File: config.mk
export PLATFORM = ihp-sg13g2
export DESIGN_NAME = layered_draw_mux
export DESIGN_NICKNAME = d
export VERILOG_FILES = /design/src/rtl/drawing_pkg.sv /design/src/rtl/layer_priority_enc.sv /design/src/rtl/layered_draw_mux.sv
export SDC_FILE = /design/constraint.sdc
export NUM_CORES = 1
export LEC_CHECK = 0
export BUFFER_PORTS_ARGS = -buffer_cell sg13g2_buf_2
export CORE_MARGIN = 20
export CORE_UTILIZATION = 53
export DETAILED_ROUTE_END_ITERATION = 8
export PLACE_DENSITY = 0.81
export SLEW_MARGIN = 20
export SYNTH_ARGS = -nofsm -noshare
export SYNTH_HDL_FRONTEND = slang
export SYNTH_SLANG_ARGS = --single-unit
File: constraint.sdc
create_clock -name clk -period 3 [get_ports clk]
set_input_delay 0.6 -clock clk [delete_from_list [all_inputs] [get_ports clk]]
set_output_delay 0.6 -clock clk [all_outputs]
set_load 0.1 [all_outputs]
File: src/rtl/drawing_pkg.sv
// Shared constants and types for the layered drawing path.
// Holds the default layer count, colour width, colour key, background colour
// and the layer-index type used by the mux and its priority encoder.
package drawing_pkg;

  localparam int unsigned NUM_LAYERS_DEF = 8;
  localparam int unsigned RGB_W_DEF      = 8;
  localparam int unsigned BLINK_LOG2_DEF = 5;
  localparam int unsigned LAYER_ID_W     = $clog2(NUM_LAYERS_DEF);

  localparam logic [RGB_W_DEF-1:0] TRANSPARENT_DEF = 8'hFF;
  localparam logic [RGB_W_DEF-1:0] BG_COLOR_DEF    = 8'h00;

  typedef logic [LAYER_ID_W-1:0] layer_idx_t;

endpackage

File: src/rtl/layer_priority_enc.sv
// Combinational priority encoder: lowest set bit of the qualified vector wins.
// Ports:
//   qualified - per-layer qualified flags (bit 0 = highest priority)
//   found     - at least one layer is qualified
//   index     - index of the winning layer (0 when none)
module layer_priority_enc
  import drawing_pkg::*;
#(
  parameter int unsigned NUM_LAYERS = NUM_LAYERS_DEF
) (
  input  logic [NUM_LAYERS-1:0]         qualified,
  output logic                          found,
  output logic [$clog2(NUM_LAYERS)-1:0] index
);

  localparam int unsigned ID_W = $clog2(NUM_LAYERS);

  // Ascending scan; the first hit locks out every higher index.
  always_comb begin
    found = 1'b0;
    index = '0;
    for (int i = 0; i < int'(NUM_LAYERS); i++) begin
      if (qualified[i] && !found) begin
        found = 1'b1;
        index = ID_W'(i);
      end
    end
  end

endmodule

File: src/rtl/layered_draw_mux.sv
// Two-stage layered pixel mux with colour keying, per-layer enable/blink,
// and per-frame collision reporting.
// Ports:
//   clk, reset     - clock and asynchronous active-high reset
//   drawRequest    - per-layer draw request
//   RGB            - per-layer colour
//   layerEnable    - per-layer visibility mask
//   blinkEnable    - per-layer blink mode
//   startOfFrame   - one-cycle pulse at frame start
//   drawRequestOut - some qualified layer drew (2-cycle latency)
//   RGBOut         - winning colour, or background
//   layerIdOut     - winning layer index, or 0
//   collisionOut   - previous frame's per-layer overlap flags
module layered_draw_mux
  import drawing_pkg::*;
#(
  parameter int unsigned          NUM_LAYERS  = NUM_LAYERS_DEF,
  parameter int unsigned          RGB_W       = RGB_W_DEF,
  parameter logic [RGB_W-1:0]     TRANSPARENT = TRANSPARENT_DEF,
  parameter logic [RGB_W-1:0]     BG_COLOR    = BG_COLOR_DEF,
  parameter int unsigned          BLINK_LOG2  = BLINK_LOG2_DEF
) (
  input  logic                                clk,
  input  logic                                reset,
  input  logic [NUM_LAYERS-1:0]               drawRequest,
  input  logic [NUM_LAYERS-1:0][RGB_W-1:0]    RGB,
  input  logic [NUM_LAYERS-1:0]               layerEnable,
  input  logic [NUM_LAYERS-1:0]               blinkEnable,
  input  logic                                startOfFrame,
  output logic                                drawRequestOut,
  output logic [RGB_W-1:0]                    RGBOut,
  output logic [$clog2(NUM_LAYERS)-1:0]       layerIdOut,
  output logic [NUM_LAYERS-1:0]               collisionOut
);

  localparam int unsigned ID_W = $clog2(NUM_LAYERS);

  logic [BLINK_LOG2-1:0]             frame_cnt;
  logic                              blink_phase;
  logic [NUM_LAYERS-1:0]             qual_c;
  logic [NUM_LAYERS-1:0]             qual_q;
  logic [NUM_LAYERS-1:0][RGB_W-1:0]  rgb_q;
  logic [NUM_LAYERS-1:0]             hits_c;
  logic [NUM_LAYERS-1:0]             collision_acc;
  logic                              enc_found;
  logic [ID_W-1:0]                   enc_index;

  assign blink_phase = frame_cnt[BLINK_LOG2-1];

  // Layer qualification on the raw inputs (blink hides during the upper half-period).
  always_comb begin
    qual_c = '0;
    for (int i = 0; i < int'(NUM_LAYERS); i++) begin
      qual_c[i] = drawRequest[i] & layerEnable[i] & (RGB[i] != TRANSPARENT)
                & ~(blinkEnable[i] & blink_phase);
    end
  end

  // A layer collides when any lower-index layer is also qualified in the same pixel.
  always_comb begin
    logic lower;
    lower  = 1'b0;
    hits_c = '0;
    for (int i = 0; i < int'(NUM_LAYERS); i++) begin
      hits_c[i] = qual_q[i] & lower;
      lower     = lower | qual_q[i];
    end
  end

  layer_priority_enc #(
    .NUM_LAYERS (NUM_LAYERS)
  ) u_enc (
    .qualified (qual_q),
    .found     (enc_found),
    .index     (enc_index)
  );

  // Stage 1: qualified vector and colours.
  always_ff @(posedge clk or posedge reset) begin
    if (reset) begin
      qual_q <= '0;
      rgb_q  <= '0;
    end else begin
      qual_q <= qual_c;
      rgb_q  <= RGB;
    end
  end

  // Stage 2: priority-selected output pixel.
  always_ff @(posedge clk or posedge reset) begin
    if (reset) begin
      drawRequestOut <= 1'b0;
      RGBOut         <= BG_COLOR;
      layerIdOut     <= '0;
    end else begin
      drawRequestOut <= enc_found;
      RGBOut         <= enc_found ? rgb_q[enc_index] : BG_COLOR;
      layerIdOut     <= enc_found ? enc_index : '0;
    end
  end

  // Frame counter drives the blink phase; wraps naturally.
  always_ff @(posedge clk or posedge reset) begin
    if (reset) begin
      frame_cnt <= '0;
    end else if (startOfFrame) begin
      frame_cnt <= frame_cnt + 1'b1;
    end
  end

  // Sticky collision accumulator; frame-start snapshot includes this cycle's hits.
  always_ff @(posedge clk or posedge reset) begin
    if (reset) begin
      collision_acc <= '0;
      collisionOut  <= '0;
    end else if (startOfFrame) begin
      collisionOut  <= collision_acc | hits_c;
      collision_acc <= '0;
    end else begin
      collision_acc <= collision_acc | hits_c;
    end
  end

endmodule

# == Yosys cells after proc, flatten, opt, wreduce, memory -nomap -nowiden ==
# Cells that the tools add are included.
# op_classes
n_addsub,1
order_cmp,1
eq_ne,8
n_mux,20
bitwise,54
reduce_logical,14
# ops
operator,n
$ne 8x8->1 const B,8
$and 1x1->1,39
$bmux 8 s3,1
$mux 8,3
$mux 3,5
$mux 1,9
$not 1->1,8
$or 8x8->8,1
$logic_and 1x1->1,7
$logic_not 1->1,7
$or 1x1->1,6
$add 5x1->5 const B,1
$lt 3x4->1 const B,1
$mux 2,2
# totals
register_bits,105
input_bits,91
out_inout_bits,20
wordCells,113

# == Depth between registers and ports, before layout ==
# Gate-level depths: netlist of run 1.
# logic_depth
depth_word,25
ltp_mapped,8

# == By module ==
# A second synthesis of run 1 with hierarchy kept.
# unflattened
hier_cells,273
hier_area_um2,7117.9
# by_module_without_submodules
module,instances,cells_per_inst,area_each_um2,seq_area_each_um2
layered_draw_mux,1,257,6974.6,5045.8
layer_priority_enc,1,16,143.3,0.0

# == Least setup slack after synthesis of run 1 ==
# Ideal clock, no wire load.
# synth_timing
path_type,input port to flip-flop
start,in startOfFrame
end,reg frame_cnt[4]
setup_time_ns,0.125
t_arrival_ns,1.053
path_slack_ns,1.822
stages,4
n_path_buf,1
cell_sequence,buf_1 -> nand4_1 -> nor2_1 -> xor2_1
# synth_lines
element,line_no,text
start: declaration,layered_draw_mux.sv:29,"input logic startOfFrame,"
end signal: assignment,layered_draw_mux.sv:107,frame_cnt <= frame_cnt + 1'b1;
end: declaration,layered_draw_mux.sv:38,logic [BLINK_LOG2-1:0] frame_cnt;

# == Final worst setup path of run 1 ==
# layout_timing
start,reg qual_q[1]
end,reg RGBOut[6]
# layout_between
elab_chain_cells,23
elab_cells_between_ends,30
cone_classes,mux (17); reduce/logical (13)
# layout_lines
element,line_no,text
start: declaration,layered_draw_mux.sv:41,logic [NUM_LAYERS-1:0] qual_q;
start signal: assignment,layered_draw_mux.sv:84,qual_q <= qual_c;
$logic_and 1x1->1 (*),layer_priority_enc.sv:23,if (qualified[i] && !found) begin
$mux 1,layer_priority_enc.sv:23,
$logic_not 1->1,layer_priority_enc.sv:23,
$logic_and 1x1->1,layer_priority_enc.sv:23,
$mux 1,layer_priority_enc.sv:23,
$logic_not 1->1,layer_priority_enc.sv:23,
$logic_and 1x1->1,layer_priority_enc.sv:23,
$mux 1,layer_priority_enc.sv:23,
(+7 left out),n/a,
$logic_and 1x1->1,layer_priority_enc.sv:23,
$mux 1,layer_priority_enc.sv:23,
$logic_not 1->1,layer_priority_enc.sv:23,
$logic_and 1x1->1,layer_priority_enc.sv:23,
$mux 3,layer_priority_enc.sv:23,
$bmux 8 s3,layered_draw_mux.sv:97,RGBOut <= enc_found ? rgb_q[enc_index] : BG_COLOR;
$mux 8 (not written as such),layered_draw_mux.sv:97,
$mux 8 (*),layered_draw_mux.sv:97,
end signal: assignment,layered_draw_mux.sv:97,
end: declaration,layered_draw_mux.sv:31,"output logic [RGB_W-1:0] RGBOut,"
# Every way passes the cells marked *; elsewhere a longest branch is shown, timed or not. The select of a mux whose other input is x is not followed.
# A chain may end at the register's enable or synchronous reset.

==> results of run 1 <==
-- stage by stage --
step                worst slack (ps)   util  instance area [µm²]  total power [mW]  hold WS [ps]
CTS                             1530  0.676                 9120              3.42           290
global route                    1370  0.676                 9120              3.51           301
finish                          1500  0.676                 9120              3.40           286
global placement                1380  0.643                 8680              2.68           273
floorplan                        420      -                 7570              2.52           260
detailed placement              1310  0.643                 8680              2.69           278
-- logic make-up after synthesis --
kind of cell	Yosys count	synth area share
XOR/XNOR	5	0.00959
flip-flops	103	0.666
AO/OA/AOI/OAI	83	0.112
other	1	0.000959
buffers and inverters	25	0.0259
AND/OR/NAND/NOR	146	0.185
-- how the worst min path moves through the flow --
stage	from	to	slack, ps	depth (start not counted)
after floorplan	frame_cnt[3]	frame_cnt[3]	260	1
after global placement	frame_cnt[3]	frame_cnt[3]	270	1
after detailed placement	frame_cnt[2]	frame_cnt[2]	280	1
after CTS	frame_cnt[2]	frame_cnt[2]	290	1
after global routing	frame_cnt[2]	frame_cnt[2]	300	1
final	frame_cnt[2]	frame_cnt[2]	290	1
-- placed cells by master (no fill, tap or decap), types with 2 or more instances in the layout --
cell type,synthesis,routed
sg13g2_buf_2,6,109
sg13g2_dfrbpq_1,103,103
sg13g2_a21oi_1,39,39
sg13g2_buf_1,11,39
sg13g2_or2_1,28,28
sg13g2_nor2_1,28,28
sg13g2_nand2b_1,19,19
sg13g2_nand3_1,18,18
sg13g2_o21ai_1,18,18
sg13g2_and4_1,16,16
sg13g2_buf_8,0,16
sg13g2_inv_1,6,15
sg13g2_nand2_1,11,11
sg13g2_a21o_1,9,9
sg13g2_nor3_1,9,9
sg13g2_nand4_1,9,9
sg13g2_a22oi_1,8,8
sg13g2_a221oi_1,8,8
sg13g2_xnor2_1,3,3
sg13g2_nor4_2,2,2
sg13g2_nor2b_1,2,2
sg13g2_xor2_1,2,2
-- area by class of cell --
| class | instances | share of cell area |
|---|---|---|
| sequential | 103 | 0.553 |
| multi-input combinational | 234 | 0.255 |
| timing repair buffer | 148 | 0.139 |
| clock buffer | 17 | 0.0430 |
| clock inverter | 9 | 0.00537 |
| inverter | 6 | 0.00358 |
| tie | 1 | 0.000796 |
-- power by group --
group / switching, mW / internal [mW]
sequential: 0.0488 / 2.02
combinational: 0.434 / 0.176
clock: 0.313 / 0.412
total: 0.796 / 2.60
-- state kept, by name, indices dropped and copies added (netlist names) --
| register | cells |
|---|---|
| drawRequestOut | 1 |
| rgb_q | 64 |
| RGBOut | 8 |
| layerIdOut | 3 |
| collisionOut | 7 |
| qual_q | 8 |
| collision_acc | 7 |
| frame_cnt | 5 |
-- critical path: stages (launching register included) --
cell             delay [ps]
sg13g2_dfrbpq_1         260
sg13g2_nor4_2           300
sg13g2_buf_1            220
sg13g2_nand2_2          110
sg13g2_buf_1            150
sg13g2_nand2b_1          60
sg13g2_nand3_1          180
sg13g2_nand3_1           90
-- metal layers --
| layer | vias up | global-route usage | wire length (µm) |
|---|---|---|---|
| Metal1 | 1668 | - | - |
| Metal2 | 1508 | 0.215 | 8410 |
| Metal3 | 87 | 0.120 | 6210 |
| Metal4 | 0 | 0.00230 | 461 |
| Metal5 | - | 0 | 0 |
==> load_flow_metrics.sql, run 1 <==
INSERT INTO impl_metrics (metric_group, metric, value, unit) VALUES
('critical_path', 'criticalPathCategory', 'reg -> reg', ''),
('finish', 'final-instance-count-excl-fill', '518', ''),
('floorplanning', 'std_cell_rows', '30', ''),
('sta', 'grt_setup_unrepaired', 'false', ''),
('logic_synthesis', 'ys_types', '28', ''),
('logic_synthesis', 'syn-num-nets', '454', ''),
('sta', 'timing.final.max_slew_violations', '0', ''),
('clock_tree', 'clk_root_buffer_cell', 'sg13g2_buf_4', ''),
('global_routing', 'grt_pass1_wl', '22.8', 'mm'),
('clock_tree', 'htreeDepth', '4', ''),
('status', 'failed_checks', 'max-fanout violations', ''),
('drt', 'first_pass_iters', '4', ''),
('placement', 'place_congestion', '0.569', ''),
('min_path', 'min_path_type', 'reg -> reg', ''),
('logic_synthesis', 'netlist_area', '7570', 'µm²'),
('clock_tree', 'tritoncts.num_buffers', '17', ''),
('logic_synthesis', 'synth.yosys.seq_area_share', '0.666', ''),
('critical_path', 'endpoint', 'RGBOut[6]', ''),
('clock_tree', 'cts_resized', '0', ''),
('placement', 'detailedPlacementHpwl', '12.5', 'mm'),
('pwr', 'vdd_drop_max', '0.00536', 'V'),
('logic_synthesis', 'yosys_reg_bits', '103', ''),
('placement', 'numPlacedInstances', '492', ''),
('sta', 'setup_viol', '0', ''),
('floorplanning', 'die_height', '160', 'µm'),
('sta', 'fin_tns_setup', '0', 'ps'),
('drt', 'detailroute.via_count', '3263', ''),
('logic_synthesis', 'syn_area_per_cell', '20.9', 'µm²'),
('sta', 'slew_headroom', '0.807', ''),
('logic_synthesis', 'synth_top_cells_by_count', '103 x sg13g2_dfrbpq_1, 39 x sg13g2_a21oi_1, 28 x sg13g2_nor2_1, 28 x sg13g2_or2_1, 19 x sg13g2_nand2b_1', ''),
('global_routing', 'global_route.usage.total', '0.0815', ''),
('sta', 'final-hold-violation-count', '0', ''),
('global_routing', 'antenna_violations_before_repair', '0', ''),
('clock_tree', 'worstSkewPairLatency', '340', 'ps'),
('clock_tree', 'clock_net_sink_count', '103', ''),
('drt', 'drt_wl_total', '15.1', 'mm'),
('clock_tree', 'cts.hold.buffers_added', '0', ''),
('sta', 'layout_min_cycle_time', '1500', 'ps'),
('drt', 'avgViaCountPerCell', '6.30', ''),
('sta', 'period_share', '0.501', ''),
('clock_tree', 'cts.reportedPaths.clkPinSlew', '40', 'ps'),
('logic_synthesis', 'synth_area_leader_cell', 'sg13g2_dfrbpq_1', ''),
('logic_synthesis', 'synth.most_common_cell', 'sg13g2_dfrbpq_1', ''),
('floorplanning', 'horizontal_die_dimension', '160', 'µm'),
('floorplanning', 'tap-cell-count', '0', ''),
('global_routing', 'gr-total-overflow', '0', ''),
('pwr', 'static-leakage-power', '329', 'nW'),
('critical_path', 'setup.worst_path.end_class', 'register', ''),
('finish', 'antenna_cells', '0', ''),
('critical_path', 'wp_data_arrival', '1710', 'ps'),
('finish', 'multi_input_comb_area', '2320', 'µm²'),
('pwr', 'power.density_cell_area', '373', 'nW/µm²'),
('clock_tree', 'clock_tree.buffer_depth', '2', ''),
('critical_path', 'timing.critical_path.from_type', 'register', ''),
('finish', 'fillerInstances', '646', ''),
('drt', 'final_antenna_net_count', '0', ''),
('floorplanning', 'initial_utilization', '0.561', ''),
('critical_path', 'r2r_start', 'qual_q[1]', ''),
('status', 'status', 'finished, violations left', ''),
('sta', 'number_of_max_fanout_violations_in_the_final_report', '1', ''),
('sta', 'top_achievable_clock_speed', '665', 'MHz'),
('drt', 'drt_iter0_drc', '183', ''),
('run', 'max-cap-violations', '0', ''),
('logic_synthesis', 'synth_largest_type_area_fraction', '0.666', ''),
('floorplanning', 'die_area', '25400', 'µm²'),
('critical_path', 'crit_fanout', '8', ''),
('critical_path', 'worst_r2r_endpoint', 'RGBOut[6]', ''),
('floorplanning', 'floorplan.core_area', '13500', 'µm²'),
('sta', 'clock-skew-final', '3.71', 'ps'),
('critical_path', 'cp_data_required_time', '3210', 'ps'),
('global_routing', 'pin_count_of_the_biggest_net_entering_global_routing', '17', '');
No activity file was read; power rests on OpenSTA's default activity.
==> run 2, diff against run 1 <==
Clock period 3 ns to 1.5 ns, I/O delays scaled along.
==> load_flow_metrics.sql, run 2 (same netlist as run 1, synthesis figures left out) <==
INSERT INTO impl_metrics (metric_group, metric, value, unit) VALUES
('status', 'failed_checks', 'max-fanout violations', ''),
('floorplanning', 'floorplan.core_area', '13500', 'µm²'),
('drt', 'drt_wl_total', '16.0', 'mm'),
('floorplanning', 'std_cell_rows', '30', ''),
('pwr', 'pwr-share-comb', '0.177', ''),
('sta', 'worstMarginPinSlew', '358', 'ps'),
('critical_path', 'wp_data_arrival', '1530', 'ps'),
('finish', 'finalInstanceArea', '9150', 'µm²'),
('critical_path', 'buffering_stage_count_on_the_worst_path_with_inverters_included', '2', ''),
('clock_tree', 'htreeDepth', '4', ''),
('placement', 'dpl-instance-area', '8710', 'µm²'),
('global_routing', 'pin_count_of_the_biggest_net_entering_global_routing', '17', ''),
('status', 'status', 'finished, violations left', ''),
('sta', 'slew_headroom', '0.857', ''),
('clock_tree', 'clock_tree.buffer_depth', '2', ''),
('finish', 'fillerInstances', '620', ''),
('drt', 'final_antenna_net_count', '0', ''),
('floorplanning', 'tap-cell-count', '0', ''),
('placement', 'detailedPlacementHpwl', '12.9', 'mm'),
('min_path', 'worstHoldStart', 'RGB[10]', ''),
('critical_path', 'critical_path.max_stage_delay', '290', 'ps'),
('finish', 'commonest_non_fill_non_tap_cell_in_the_layout', 'sg13g2_buf_2', ''),
('finish', 'area.sequential', '5050', 'µm²'),
('drt', 'drc', '0', ''),
('finish', 'reg.largest.list', 'rgb_q x64, RGBOut x8, qual_q x8', ''),
('sta', 'timing.final.max_slew_violations', '0', ''),
('critical_path', 'r2r_start', 'qual_q[1]', ''),
('sta', 'number_of_max_fanout_violations_in_the_final_report', '1', ''),
('critical_path', 'crit_start', 'qual_q[1]', ''),
('finish', 'flow.area_growth_from_synthesis', '20.8', '%'),
('critical_path', 'setup.worst_path.end_class', 'register', ''),
('global_routing', 'global_route.usage.total', '0.0864', ''),
('critical_path', 'critical-path-slowest-cell', 'sg13g2_nor4_2', ''),
('critical_path', 'crit_fanout', '8', ''),
('global_routing', 'first_global_vias', '3409', ''),
('global_routing', 'grt_pass1_wl', '24.2', 'mm'),
('floorplanning', 'die_area', '25400', 'µm²'),
('pwr', 'power.density_cell_area', '747', 'nW/µm²'),
('pwr', 'power_frac_seq', '0.608', ''),
('critical_path', 'crit_path_cell_trace', 'nor4_2 > buf_1 > buf_1 > o21ai_1 > nand3_1 > nand3_1', ''),
('sta', 'grt_setup_unrepaired', 'false', ''),
('placement', 'placement.io_buffers', '109', ''),
('critical_path', 'criticalPathCategory', 'reg -> reg', ''),
('pwr', 'share_clk_of_total_power', '0.215', ''),
('drt', 'drt_iter0_drc', '162', ''),
('clock_tree', 'clock_tree_from_tritoncts', 'done', ''),
('critical_path', 'timing.critical_path.from_type', 'register', ''),
('critical_path', 'flop2flop_setup_slack', '190', 'ps'),
('run', 'max-cap-violations', '0', ''),
('pwr', 'static-leakage-power', '333', 'nW'),
('finish', 'biggest_register', 'rgb_q', ''),
('finish', 'multi_input_comb_area', '2320', 'µm²'),
('finish', 'top_library_cells_by_usage_in_the_layout_fill_and_taps_aside', '111 x sg13g2_buf_2, 103 x sg13g2_dfrbpq_1, 40 x sg13g2_buf_1', ''),
('finish', 'drive_above_1_share', '0.257', ''),
('finish', 'antenna_cells', '0', ''),
('critical_path', 'critical-path-top-delay-family', 'simple AND/OR/NAND/NOR gates', ''),
('global_routing', 'antenna_violations_before_repair', '0', ''),
('clock_tree', 'cts_resized', '0', ''),
('drt', 'routedWlPerCell', '30.7', 'µm'),
('sta', 'top_achievable_clock_speed', '764', 'MHz'),
('sta', 'clock-skew-final', '7.49', 'ps'),
('floorplanning', 'horizontal_die_dimension', '160', 'µm'),
('critical_path', 'cp_data_required_time', '1720', 'ps'),
('sta', 'final-hold-violation-count', '0', ''),
('clock_tree', 'worstSkewPairLatency', '350', 'ps'),
('floorplanning', 'initial_utilization', '0.561', ''),
('clock_tree', 'cts.reportedPaths.clkPinSlew', '40', 'ps'),
('clock_tree', 'tritoncts.num_buffers', '17', ''),
('pwr', 'vdd_drop_max', '0.0107', 'V'),
('floorplanning', 'die_height', '160', 'µm'),
('sta', 'fin_tns_setup', '0', 'ps'),
('sta', 'layout_min_cycle_time', '1310', 'ps'),
('clock_tree', 'clock_net_sink_count', '103', ''),
('clock_tree', 'cts.hold.buffers_added', '0', ''),
('drt', 'avgViaCountPerCell', '6.23', ''),
('clock_tree', 'clk_root_buffer_cell', 'sg13g2_buf_4', ''),
('clock_tree', 'postCtsSetupBuffers', '0', ''),
('floorplanning', 'num_io_pins', '111', ''),
('finish', 'nNetsFinal', '605', ''),
('drt', 'detailroute.via_count', '3244', ''),
('pwr', 'switching_power', '1.62', 'mW'),
('pwr', 'power_report.internal_total', '5.21', 'mW'),
('sta', 'period_share', '0.873', ''),
('placement', 'place_congestion', '0.572', ''),
('pwr', 'swShare', '0.238', ''),
('min_path', 'min_path_type', 'in -> reg', ''),
('finish', 'largest_register_ff_count', '64', ''),
('sta', 'final_hold_slack', '41.9', 'ps'),
('sta', 'setup_viol', '0', ''),
('global_routing', 'gr-total-overflow', '0', ''),
('drt', 'first_pass_iters', '4', '');
run 2: metal layers:
| metal | wire length (µm) | global-route usage | vias to the layer above |
|---|---|---|---|
| Metal5 | 0 | 0 | - |
| Metal1 | - | - | 1674 |
| Metal3 | 6760 | 0.132 | 64 |
| Metal2 | 8980 | 0.225 | 1506 |
| Metal4 | 257 | 0 | 0 |
run 2: cell type report:
type / count / area share
sequential: 103 / 0.552
multi-input combinational: 234 / 0.254
timing repair buffer: 151 / 0.142
clock buffer: 17 / 0.0428
clock inverter: 9 / 0.00536
inverter: 6 / 0.00377
tie: 1 / 0.000793
run 2: worst reg2reg max path, stage by stage (launching register included):
cell	delay, ps
sg13g2_dfrbpq_1	250
sg13g2_nor4_2	290
sg13g2_buf_1	200
sg13g2_buf_1	190
sg13g2_o21ai_1	100
sg13g2_nand3_1	80
sg13g2_nand3_1	80
run 2: power groups by stage:
stage               logic, mW  clock network [mW]  registers, mW
finish                   1.21                1.47           4.15
global route             1.30                1.58           4.18
CTS                      1.22                1.48           4.16
detailed placement       1.21                   0           4.19
global placement         1.18                   0           4.19
floorplan               0.465                   0           4.56
run 2: final timing paths:
kind,end,cells after the start
worst max-delay path,RGBOut[0],6
worst min-delay path,rgb_q[10],1
worst max register to register,RGBOut[0],6
worst min register to register,frame_cnt[2],1
max in group asynchronous,rgb_q[20],4
min in group asynchronous,rgb_q[33],2
run 2: metrics by stage:
stage	power, mW	util	setup slack [ps]	cells
3_5_place_dp	5.40	0.645	211	495
4_1_cts	6.85	0.678	191	521
3_3_place_gp	5.37	0.645	259	495
6_report	6.83	0.678	190	521
2_1_floorplan	5.03	-	91.1	363
5_1_grt	7.05	0.678	76.2	521
==> run 3, diff against run 2 <==
Settings changed: ABC_AREA set to 1, CORE_ASPECT_RATIO set to 1.2.
==> load_flow_metrics.sql, run 3 <==
INSERT INTO impl_metrics (metric_group, metric, value, unit) VALUES
('status', 'status', 'finished, violations left', ''),
('status', 'failed_checks', 'max-fanout violations', ''),
('placement', 'detailedPlacementHpwl', '12.3', 'mm'),
('sta', 'final-hold-violation-count', '0', ''),
('finish', 'reg.largest.list', 'rgb_q x64, RGBOut x8, qual_q x8', ''),
('logic_synthesis', 'yosys.area_share.xor_xnor', '0.00762', ''),
('finish', 'utilization', '0.659', ''),
('sta', 'clock-skew-final', '4.65', 'ps'),
('placement', 'place_congestion', '0.581', ''),
('finish', 'area.sequential', '5050', 'µm²'),
('global_routing', 'first_global_vias', '3196', ''),
('clock_tree', 'cts.reportedPaths.clkPinSlew', '40', 'ps'),
('clock_tree', 'postCtsSetupBuffers', '0', ''),
('clock_tree', 'tritoncts.num_buffers', '17', ''),
('pwr', 'vdd_drop_max', '0.00922', 'V'),
('logic_synthesis', 'synth.yosys.seq_area_share', '0.662', ''),
('logic_synthesis', 'cell_types_with_the_largest_area_share_after_synthesis', 'sg13g2_dfrbpq_1 66%, sg13g2_nand2_1 5.8%, sg13g2_nor2_1 4.2%', ''),
('global_routing', 'global_route.usage.total', '0.0815', ''),
('clock_tree', 'worstSkewPairLatency', '340', 'ps'),
('floorplanning', 'initial_utilization', '0.544', ''),
('critical_path', 'timing.critical_path.from_type', 'register', ''),
('sta', 'fin_tns_setup', '0', 'ps'),
('floorplanning', 'floorplan.core_area', '14000', 'µm²'),
('critical_path', 'critical-path-top-delay-family', 'simple AND/OR/NAND/NOR gates', ''),
('finish', 'biggest_register', 'rgb_q', ''),
('logic_synthesis', 'synth_largest_type_area_fraction', '0.662', ''),
('finish', 'multi_input_comb_area', '2240', 'µm²'),
('logic_synthesis', 'postSynth.topFlopCell', 'sg13g2_dfrbpq_1', ''),
('finish', 'antenna_cells', '0', ''),
('finish', 'commonest_non_fill_non_tap_cell_in_the_layout', 'sg13g2_buf_2', ''),
('sta', 'grt_setup_unrepaired', 'false', ''),
('sta', 'layout_min_cycle_time', '1350', 'ps'),
('drt', 'routedLengthmetal2', '8.83', 'mm'),
('logic_synthesis', 'syn-num-nets', '494', ''),
('logic_synthesis', 'synth_area_leader_cell', 'sg13g2_dfrbpq_1', ''),
('drt', 'highest_layer', 'Metal4', ''),
('logic_synthesis', 'ys_types', '27', ''),
('drt', 'first_pass_iters', '4', ''),
('sta', 'top_achievable_clock_speed', '739', 'MHz'),
('critical_path', 'setup.worst_path.end_class', 'register', ''),
('global_routing', 'gr-total-overflow', '0', ''),
('pwr', 'static-leakage-power', '359', 'nW'),
('logic_synthesis', 'synth_comb_area_leader', 'simple AND/OR/NAND/NOR gates', ''),
('critical_path', 'wp_data_arrival', '1570', 'ps'),
('logic_synthesis', 'netlist_area', '7620', 'µm²'),
('clock_tree', 'cts_resized', '0', ''),
('logic_synthesis', 'yosys_reg_bits', '103', ''),
('drt', 'detailroute.via_count', '3171', ''),
('sta', 'timing.final.max_slew_violations', '0', ''),
('clock_tree', 'clock_net_sink_count', '103', ''),
('logic_synthesis', 'synth_mux_area_frac', '0.00238', ''),
('sta', 'number_of_max_fanout_violations_in_the_final_report', '1', ''),
('placement', 'placement.io_buffers', '109', ''),
('drt', 'metal3RoutedLength', '5.45', 'mm'),
('global_routing', 'grt_pass1_wl', '22.3', 'mm'),
('global_routing', 'pin_count_of_the_biggest_net_entering_global_routing', '17', ''),
('finish', 'finalInstanceArea', '9230', 'µm²'),
('floorplanning', 'horizontal_die_dimension', '149', 'µm'),
('placement', 'dpl-instance-area', '8790', 'µm²'),
('sta', 'period_share', '0.903', ''),
('critical_path', 'criticalPathCategory', 'reg -> reg', ''),
('floorplanning', 'die_area', '25600', 'µm²'),
('drt', 'route.metal4.wl', '411', 'µm'),
('sta', 'setup_viol', '0', ''),
('drt', 'drc', '0', ''),
('global_routing', 'antenna_violations_before_repair', '0', ''),
('logic_synthesis', 'synth_top_cells_by_count', '103 x sg13g2_dfrbpq_1, 61 x sg13g2_nand2_1, 44 x sg13g2_nor2_1, 32 x sg13g2_nand3_1, 31 x sg13g2_a21oi_1', ''),
('critical_path', 'buffering_stage_count_on_the_worst_path_with_inverters_included', '3', ''),
('clock_tree', 'clk_root_buffer_cell', 'sg13g2_buf_4', ''),
('finish', 'fillerInstances', '677', ''),
('floorplanning', 'num_io_pins', '111', ''),
('pwr', 'power.density_cell_area', '759', 'nW/µm²'),
('finish', 'top_library_cells_by_usage_in_the_layout_fill_and_taps_aside', '115 x sg13g2_buf_2, 103 x sg13g2_dfrbpq_1, 61 x sg13g2_nand2_1', ''),
('min_path', 'min_path_type', 'in -> reg', ''),
('clock_tree', 'clock_tree_from_tritoncts', 'done', ''),
('critical_path', 'cp_data_required_time', '1710', 'ps'),
('floorplanning', 'tap-cell-count', '0', ''),
('drt', 'avgViaCountPerCell', '5.64', ''),
('logic_synthesis', 'synth_compound_gate_area_share', '0.0466', ''),
('clock_tree', 'htreeDepth', '4', ''),
('logic_synthesis', 'synth.most_common_cell', 'sg13g2_dfrbpq_1', ''),
('clock_tree', 'clock_tree.buffer_depth', '2', ''),
('sta', 'slew_headroom', '0.904', ''),
('finish', 'largest_register_ff_count', '64', ''),
('run', 'max-cap-violations', '0', ''),
('floorplanning', 'std_cell_rows', '34', ''),
('logic_synthesis', 'syn_area_per_cell', '18.9', 'µm²'),
('drt', 'routedWlPerCell', '26.1', 'µm'),
('drt', 'drt_iter0_drc', '232', ''),
('critical_path', 'critical-path-slowest-cell', 'sg13g2_dfrbpq_1', ''),
('logic_synthesis', 'number_of_warnings_issued_by_yosys', '1', ''),
('critical_path', 'crit_fanout', '8', ''),
('finish', 'nNetsFinal', '646', ''),
('logic_synthesis', 'synth_simple_gate_area_share', '0.237', ''),
('drt', 'drt_wl_total', '14.7', 'mm'),
('sta', 'worstMarginPinSlew', '242', 'ps'),
('finish', 'drive_above_1_share', '0.254', ''),
('finish', 'flow.area_growth_from_synthesis', '21.1', '%'),
('drt', 'final_antenna_net_count', '0', ''),
('logic_synthesis', 'synthesis.instances', '403', ''),
('floorplanning', 'die_height', '171', 'µm'),
('critical_path', 'crit_path_cell_trace', 'nor2_2 > nand2_2 > inv_4 > buf_1 > buf_1 > nand3b_1 > nand2_1 > nand2_1 > nand3_1 > a21oi_1', ''),
('clock_tree', 'cts.hold.buffers_added', '0', ''),
('critical_path', 'critical_path.max_stage_delay', '200', 'ps');
## run 3: changes by cell type after synthesis, sizes merged, moves of 14 or more
cell / previous run / this run
inv: 6 / 32
nand2: 12 / 64
nand3: 18 / 32
nor2: 28 / 46
nor2b: 2 / 26
o21ai: 18 / 2
or2: 28 / 0
## run 3: where the power goes
| group | internal, mW | switching [mW] |
|---|---|---|
| Sequential | 4.06 | 0.0842 |
| Combinational | 0.406 | 1.01 |
| Clock | 0.823 | 0.628 |
| Total | 5.29 | 1.72 |
## run 3: layer usage
metal | track usage | vias to the layer above
Metal5 | 0 | -
Metal4 | 0.00109 | 0
Metal3 | 0.109 | 74
Metal2 | 0.230 | 1394
Metal1 | - | 1703
## run 3: cells by family after synthesis
kind of cell | after synthesis
buffers and inverters | 47
other | 1
AND/OR/NAND/NOR | 210
AO/OA/AOI/OAI | 37
multiplexers | 1
XOR/XNOR | 4
flip-flops | 103
## run 3: final timing paths
check	startpoint	endpoint	slack (ps)	cells past startpoint
min reg2reg	frame_cnt[3]	frame_cnt[3]	280	1
max reg2reg	qual_q[1]	RGBOut[4]	150	10
max	qual_q[1]	RGBOut[4]	150	10
min in group asynchronous	reset	rgb_q[3]	300	3
min	RGB[6]	rgb_q[6]	50	1
max in group asynchronous	reset	rgb_q[44]	730	5
## run 3: per-stage QoR
stage	power, mW	worst slack, ps	hold WS, ps	cells
after global routing	7.26	43.3	1.70	562
after floorplan	5.21	91.1	256	403
after detailed placement	5.60	176	271	536
after global placement	5.56	242	266	535
final	7.01	146	53.0	562
after CTS	7.05	167	33.0	562
## run 3: layout make-up
cell class,instances,area share
multi-input cells,252,0.243
tie cells,1,0.000786
clock inverters,9,0.00531
flip-flops and latches,103,0.546
clock buffers,17,0.0424
inverters,32,0.0198
repair buffers,148,0.142
